<file path="config.mk">
export PLATFORM = ihp-sg13g2
export DESIGN_NAME = dcs_host_ctrl
export DESIGN_NICKNAME = d
export VERILOG_FILES = /design/src/rtl/dcs_pkg.sv /design/src/rtl/dcs_host_timeout.sv /design/src/rtl/dcs_host_ctrl.sv
export SDC_FILE = /design/constraint.sdc
export NUM_CORES = 2
export LEC_CHECK = 0
export BUFFER_PORTS_ARGS = -buffer_cell sg13g2_buf_2
export CORE_ASPECT_RATIO = 2
export CORE_UTILIZATION = 60
export DETAILED_ROUTE_END_ITERATION = 8
export GPL_TIMING_DRIVEN = 0
export PLACE_DENSITY_LB_ADDON = 0.25
export SLEW_MARGIN = 25
export SYNTH_ARGS = -nofsm -noshare
export SYNTH_HDL_FRONTEND = slang
export SYNTH_SLANG_ARGS = --single-unit
</file>
<file path="constraint.sdc">
create_clock -name clk -period 1.64 [get_ports clk]
set_input_delay 0.082 -clock clk [delete_from_list [all_inputs] [get_ports clk]]
set_output_delay 0.082 -clock clk [all_outputs]
set_load 0.05 [all_outputs]
</file>
<file path="src/rtl/dcs_pkg.sv">
// Shared definitions for the DCSformer host-side controller.
//   dcs_state_t    : host controller FSM states
//   DCS_ROWS/COLS  : matrix geometry (also weight and result counts)
//   DCS_WADDR_BASE : first cfg address of the weight buffer
//   dcs_word_t     : one 32-bit result word
package dcs_pkg;

  typedef enum logic [2:0] {
    ST_IDLE    = 3'd0,
    ST_SEND_I  = 3'd1,
    ST_WAIT_WR = 3'd2,
    ST_SEND_W  = 3'd3,
    ST_WAIT_O  = 3'd4
  } dcs_state_t;

  localparam int DCS_ROWS       = 8;
  localparam int DCS_COLS       = 16;
  localparam int DCS_WADDR_BASE = 128;

  typedef logic [31:0] dcs_word_t;

endpackage

</file>
<file path="src/rtl/dcs_host_timeout.sv">
// Wait-state timeout counter shared by WAIT_WR and WAIT_O.
//   clk, rst_n : clock, synchronous active-low reset
//   clr        : hold count at zero (asserted whenever not waiting)
//   en         : count one wait cycle
//   expired    : current wait cycle is the TIMEOUT_CYC-th one
module dcs_host_timeout #(
  parameter int TIMEOUT_CYC = 1023
) (
  input  logic clk,
  input  logic rst_n,
  input  logic clr,
  input  logic en,
  output logic expired
);

  localparam int CW = $clog2(TIMEOUT_CYC + 1);

  logic [CW-1:0] cnt;

  // cnt holds the number of wait cycles already completed, so the cycle
  // that would complete the TIMEOUT_CYC-th one is the expiring cycle.
  always_ff @(posedge clk) begin
    if (!rst_n || clr) begin
      cnt <= '0;
    end else if (en && cnt != CW'(TIMEOUT_CYC)) begin
      cnt <= cnt + 1'b1;
    end
  end

  assign expired = en && (cnt == CW'(TIMEOUT_CYC - 1));

endmodule

</file>
<file path="src/rtl/dcs_host_ctrl.sv">
// Host-side initiator for the DCSformer i/w/o streaming interface.
// Holds an 8x16 byte matrix and 8 weight bytes written via cfg_*; on start
// streams the matrix on i_*, waits for w_ready, streams weights on w_*, and
// captures eight 32-bit results from o_* into a readable result buffer.
//   cfg_we/cfg_addr/cfg_wdata : buffer writes (0..127 matrix, 128..135 weights), IDLE only
//   start                     : run one transaction (ignored while busy)
//   busy, done, err           : status; err is sticky until the next accepted start
//   res_addr/res_data         : combinational result read
//   i_valid/i_data            : matrix byte stream
//   w_ready, w_valid/w_data   : weight handshake and stream
//   o_valid/o_data            : result stream
// Build option: DCS_HOST_ROWGAP_EN inserts one idle cycle after each matrix
// row except the last.
module dcs_host_ctrl
  import dcs_pkg::*;
#(
  parameter int ROWS        = DCS_ROWS,
  parameter int COLS        = DCS_COLS,
  parameter int TIMEOUT_CYC = 1023
) (
  input  logic        clk,
  input  logic        rst_n,
  input  logic        cfg_we,
  input  logic [7:0]  cfg_addr,
  input  logic [7:0]  cfg_wdata,
  input  logic        start,
  output logic        busy,
  output logic        done,
  output logic        err,
  input  logic [2:0]  res_addr,
  output logic [31:0] res_data,
  output logic        i_valid,
  output logic [7:0]  i_data,
  input  logic        w_ready,
  output logic        w_valid,
  output logic [7:0]  w_data,
  input  logic        o_valid,
  input  logic [31:0] o_data
);

  localparam int MLEN = ROWS * COLS;
  localparam int MIW  = $clog2(MLEN);
  localparam int RIW  = $clog2(ROWS);
`ifdef DCS_HOST_ROWGAP_EN
  localparam int CIW  = $clog2(COLS);
`endif

  logic [7:0] mat_buf [MLEN];
  logic [7:0] wt_buf  [ROWS];
  dcs_word_t  res_buf [ROWS];

  dcs_state_t     state;
  logic [MIW-1:0] i_idx;
  logic [RIW-1:0] w_idx;
  logic [RIW-1:0] r_idx;
`ifdef DCS_HOST_ROWGAP_EN
  logic           row_gap;
`endif

  logic       tmo_clr;
  logic       tmo_expired;
  logic [7:0] cfg_woff;

  // Counter is held clear outside the wait states, so it starts at zero on
  // each entry to WAIT_WR or WAIT_O.
  assign tmo_clr = !(state == ST_WAIT_WR || state == ST_WAIT_O);

  dcs_host_timeout #(
    .TIMEOUT_CYC(TIMEOUT_CYC)
  ) u_timeout (
    .clk    (clk),
    .rst_n  (rst_n),
    .clr    (tmo_clr),
    .en     (!tmo_clr),
    .expired(tmo_expired)
  );

  assign cfg_woff = cfg_addr - 8'(DCS_WADDR_BASE);

  // Data buffers are not reset; writes are dropped outside IDLE.
  always_ff @(posedge clk) begin
    if (cfg_we && state == ST_IDLE) begin
      if (cfg_addr < 8'(MLEN)) begin
        mat_buf[cfg_addr[MIW-1:0]] <= cfg_wdata;
      end else if (cfg_addr >= 8'(DCS_WADDR_BASE) && cfg_woff < 8'(ROWS)) begin
        wt_buf[cfg_woff[RIW-1:0]] <= cfg_wdata;
      end
    end
  end

  always_ff @(posedge clk) begin
    if (!rst_n) begin
      state   <= ST_IDLE;
      busy    <= 1'b0;
      done    <= 1'b0;
      err     <= 1'b0;
      i_valid <= 1'b0;
      i_data  <= '0;
      w_valid <= 1'b0;
      w_data  <= '0;
      i_idx   <= '0;
      w_idx   <= '0;
      r_idx   <= '0;
`ifdef DCS_HOST_ROWGAP_EN
      row_gap <= 1'b0;
`endif
      for (int unsigned k = 0; k < ROWS; k++) begin
        res_buf[k] <= '0;
      end
    end else begin
      done <= 1'b0;
      case (state)
        ST_IDLE: begin
          if (start) begin
            state   <= ST_SEND_I;
            busy    <= 1'b1;
            err     <= 1'b0;
            i_idx   <= '0;
            i_valid <= 1'b1;
            i_data  <= mat_buf[0];
`ifdef DCS_HOST_ROWGAP_EN
            row_gap <= 1'b0;
`endif
          end
        end

        // i_idx is the byte currently on the bus (or just sent, in a gap).
        ST_SEND_I: begin
          if (i_idx == MIW'(MLEN - 1)) begin
            i_valid <= 1'b0;
            i_data  <= '0;
            state   <= ST_WAIT_WR;
          end
`ifdef DCS_HOST_ROWGAP_EN
          else if (!row_gap && i_idx[CIW-1:0] == '1) begin
            row_gap <= 1'b1;
            i_valid <= 1'b0;
            i_data  <= '0;
          end else begin
            row_gap <= 1'b0;
            i_valid <= 1'b1;
            i_idx   <= i_idx + 1'b1;
            i_data  <= mat_buf[i_idx + 1'b1];
          end
`else
          else begin
            i_idx  <= i_idx + 1'b1;
            i_data <= mat_buf[i_idx + 1'b1];
          end
`endif
        end

        ST_WAIT_WR: begin
          if (w_ready) begin
            state   <= ST_SEND_W;
            w_idx   <= '0;
            w_valid <= 1'b1;
            w_data  <= wt_buf[0];
          end else if (tmo_expired) begin
            err   <= 1'b1;
            done  <= 1'b1;
            busy  <= 1'b0;
            state <= ST_IDLE;
          end
        end

        ST_SEND_W: begin
          if (w_idx == RIW'(ROWS - 1)) begin
            w_valid <= 1'b0;
            w_data  <= '0;
            r_idx   <= '0;
            state   <= ST_WAIT_O;
          end else begin
            w_idx  <= w_idx + 1'b1;
            w_data <= wt_buf[w_idx + 1'b1];
          end
        end

        ST_WAIT_O: begin
          if (o_valid) begin
            res_buf[r_idx] <= o_data;
            if (r_idx == RIW'(ROWS - 1)) begin
              done  <= 1'b1;
              busy  <= 1'b0;
              state <= ST_IDLE;
            end else begin
              r_idx <= r_idx + 1'b1;
            end
          end else if (tmo_expired) begin
            err   <= 1'b1;
            done  <= 1'b1;
            busy  <= 1'b0;
            state <= ST_IDLE;
          end
        end

        default: state <= ST_IDLE;
      endcase
    end
  end

  assign res_data = res_buf[res_addr];

endmodule

</file>
==> flow_summary.yaml <==
run_status:
  status: "finished, violations left"
  failed_checks: "max-fanout violations, negative setup slack"
setup_path:
  worst-path-buf-inv: 6
  path_class: "flop to flop"
  path_max_fanout: 8
  crit_family: "buffers and inverters"
  rrSetupSlack_ps: -500
  end_kind: "flop"
  r2r_cells: 11
  timing.rr.start: "i_idx[1]"
  path_common_cell: "buf_1"
  required_ps: 1930
  cp_slowest_cell: "buf_1"
  start_kind: "flop"
  rr_endpoint: "i_data[3]"
  worstPathArrival_ps: 2430
  cpPeakStageDelay_ps: 270
  path_cells: "buf_16 > buf_1 > nand4_1 > buf_4 > xnor2_1 > buf_2 > buf_1 > buf_1 > nand4_1 > and4_1 > a221oi_1"
place:
  place_hpwl_mm: 276
  gp_congestion: 0.562
  place_inst: 6774
  io_buffer_count: 57
timing:
  hold_ws_ps: 123
  fmax_mhz: 467
  setup_slack_ps: -500
  finalMaxSlewViolations: 0
  period_share_pct: 130
  slew_headroom_pct: 50.1
  period_needed_ps: 2140
  setup_viol: 1002
  rsz0062_at_grt: "true"
  finalHoldViolCount: 0
  skew_ps: 21.9
  drv_fanout: 1
  worstMarginPinSlew_ps: 1250
flow_run:
  cap_viol_max_count: 0
die:
  die_area_um2: 239000
  fp.dieH_um: 674
  core-area_um2: 202000
  n_tap_cell: 0
  row_count: 168
  fp.dieW_um: 354
  start_util_pct: 60.4
  ios: 110
yosys:
  syn_area_per_cell_um2: 24.5
  syn_area_um2: 122000
  synth_cell_types: 37
  synthTopCellsByArea: "dfrbpq_1 56%, mux2_1 17%, mux4_1 11%, nand2_1 2.2%, o21ai_1 2.2%"
  yosysWarnings: 1
  synth_top_area_cell: "dfrbpq_1"
  ys_seq_elements: 1391
  yosysSeqAreaShare_pct: 55.7
  syn_inst: 4991
  synth_top_cell_area_share_pct: 55.7
  synthFlopType: "dfrbpq_1"
power_and_ir_drop:
  p_leak_uw: 4.37
  peakVddDrop_mv: 16.6
  powerDensity_nw_per_um2: 600
layout:
  area_growth_pct: 27.8
  drive_gt1_share_pct: 15.4
  diodes: 0
  fin_nets: 7346
  fin_util_pct: 77.3
  fin_cells: 7302
detailed_routing:
  wl_mm: 367
  vias_per_cell: 7.27
  dr_total_vias: 53100
  wl_per_cell_um: 50.3
  drc: 0
  antenna_left: 0
  drt_iter0_markers: 6532
  drt_first_pass_iters: 5
worst_hold_path:
  worstHoldStart: "cfg_wdata[0]"
  min_to: "mat_buf[95][0]"
  worstHoldPathType: "primary input to flop"
  hold_depth: 3
grt:
  first_global_vias: 47500
  grt_antenna_before_repair: 12
  grt_usage_pct: 18.8
  grt_max_degree: 17
  grt_pass1_wl_mm: 473
  overflow: 0
cts:
  htree_levels: 5
  clockBufferDepth: 4
  numCtsBuffers: 223
  cts_tree: "built"
  clock_latency_ps: 460
  clk_pin_slew_ps: 30
  cts_root_buffer: "buf_16"
  cts_num_sinks: 1391
## area by class of cell
cell class	instances	area (µm²)
multi-input cells	2914	46900
inverters	85	483
fillers	6856	46000
plain buffers	589	9430
clock buffers	237	10800
clock inverters	1	5.44
flip-flops and latches	1391	68200
repair buffers	694	10500
tie cells	1391	10100
## tightest hold or removal path: cells and delay by family
family   cells  cell delay (ps)
buf+inv      2              300
mux          1              130
## logic make-up (layout without fill, tap and decap cells)
family          count (synthesis)  in the layout  synth area share (%)
compound gates                470            470                  3.66
xor+xnor                       16             16                 0.190
buf+inv                       685           1606                  6.31
flops                        1391           1391                  55.7
mux                          1495           1495                  27.8
other cells                     1           1391               0.00593
simple gates                  933            933                  6.36
## synth_stat cells, types with 6 or more instances
library cell / n
buf_2: 109
a221oi_1: 21
and2_1: 12
nor2_1: 153
xnor2_1: 11
nand3_1: 158
nand2_2: 8
buf_1: 252
buf_4: 133
a21oi_1: 104
nor3_1: 26
a22oi_1: 36
or2_1: 12
dfrbpq_1: 1391
inv_1: 83
a21o_1: 10
o21ai_1: 299
nand2b_1: 55
mux2_1: 1152
buf_8: 106
nor2_2: 59
nand2_1: 374
nand4_1: 10
nor2b_1: 36
nor3_2: 6
mux4_1: 343
## routing by layer
layer   vias up  part of all wire, %  routed length, µm  GRT usage [%]
Metal1    22600                    -                  -              -
Metal2    25800                   48             175000           50.0
Metal3     4477                   31             113000           20.7
Metal4      190                   21              77100           8.57
Metal5        -                 0.30               1110              0
## registers in the layout, indices dropped and copies added, names as in the netlist
| name | flops |
|---|---|
| busy | 1 |
| done | 1 |
| err | 1 |
| i_data | 8 |
| i_idx | 7 |
| i_valid | 1 |
| mat_buf | 1024 |
| r_idx | 3 |
| res_buf | 256 |
| state | 3 |
| u_timeout.cnt | 10 |
| w_data | 8 |
| w_idx | 3 |
| w_valid | 1 |
| wt_buf | 64 |
## what timing repair did
item,4_1_cts,5_1_grt
endpoints found under the hold margin,274,0
gates resized for setup,507,418
hold buffers,38,0
endpoints found under the setup margin,1386,1205
setup buffers,67,199
pin swaps,49,75
## where the power goes
part	switching (µW)	total, µW	internal (µW)
Combinational	6160	12900	6730
Clock	10800	31800	21000
Sequential	713	49000	48300
Total	17700	93700	76000
## metrics by stage
step	instance area (µm²)	total power, µW	TNS (ps)	worst slack [ps]
6_report	156000	93700	-127720	-500
5_1_grt	156000	95100	-166140	-552
4_1_cts	151000	92200	-34900	-560
3_5_place_dp	135000	59600	-511780	-3030
3_3_place_gp	133000	58600	-200760	-822
2_1_floorplan	132000	55600	0	128
## worst max-delay path by stage
stage                     startpoint        end  slack, ps  cells after the start
final                       i_idx[1]  i_data[3]       -500                     11
after global routing        i_idx[0]  i_data[4]       -550                     14
after CTS                   i_idx[1]  i_data[3]       -560                     16
after detailed placement    i_idx[0]  i_data[3]      -3030                     15
after global placement      i_idx[0]  i_data[3]       -820                     11
after floorplan             i_idx[0]  i_data[0]        130                      9
## cells in the final DEF (no fill, tap or decap), types with 97 or more instances in the layout
master / synthesis / routed
nor2_1: 153 / 115
buf_16: 0 / 356
dfrbpq_1: 1391 / 1386
buf_1: 252 / 558
buf_2: 109 / 184
nand3_1: 158 / 158
o21ai_1: 299 / 299
nor2_2: 59 / 97
buf_8: 106 / 292
tiehi: 1 / 1391
nand2_1: 374 / 323
mux4_1: 343 / 343
a21oi_1: 104 / 98
mux2_1: 1152 / 1148
No activity file was read; power rests on OpenSTA's default activity.
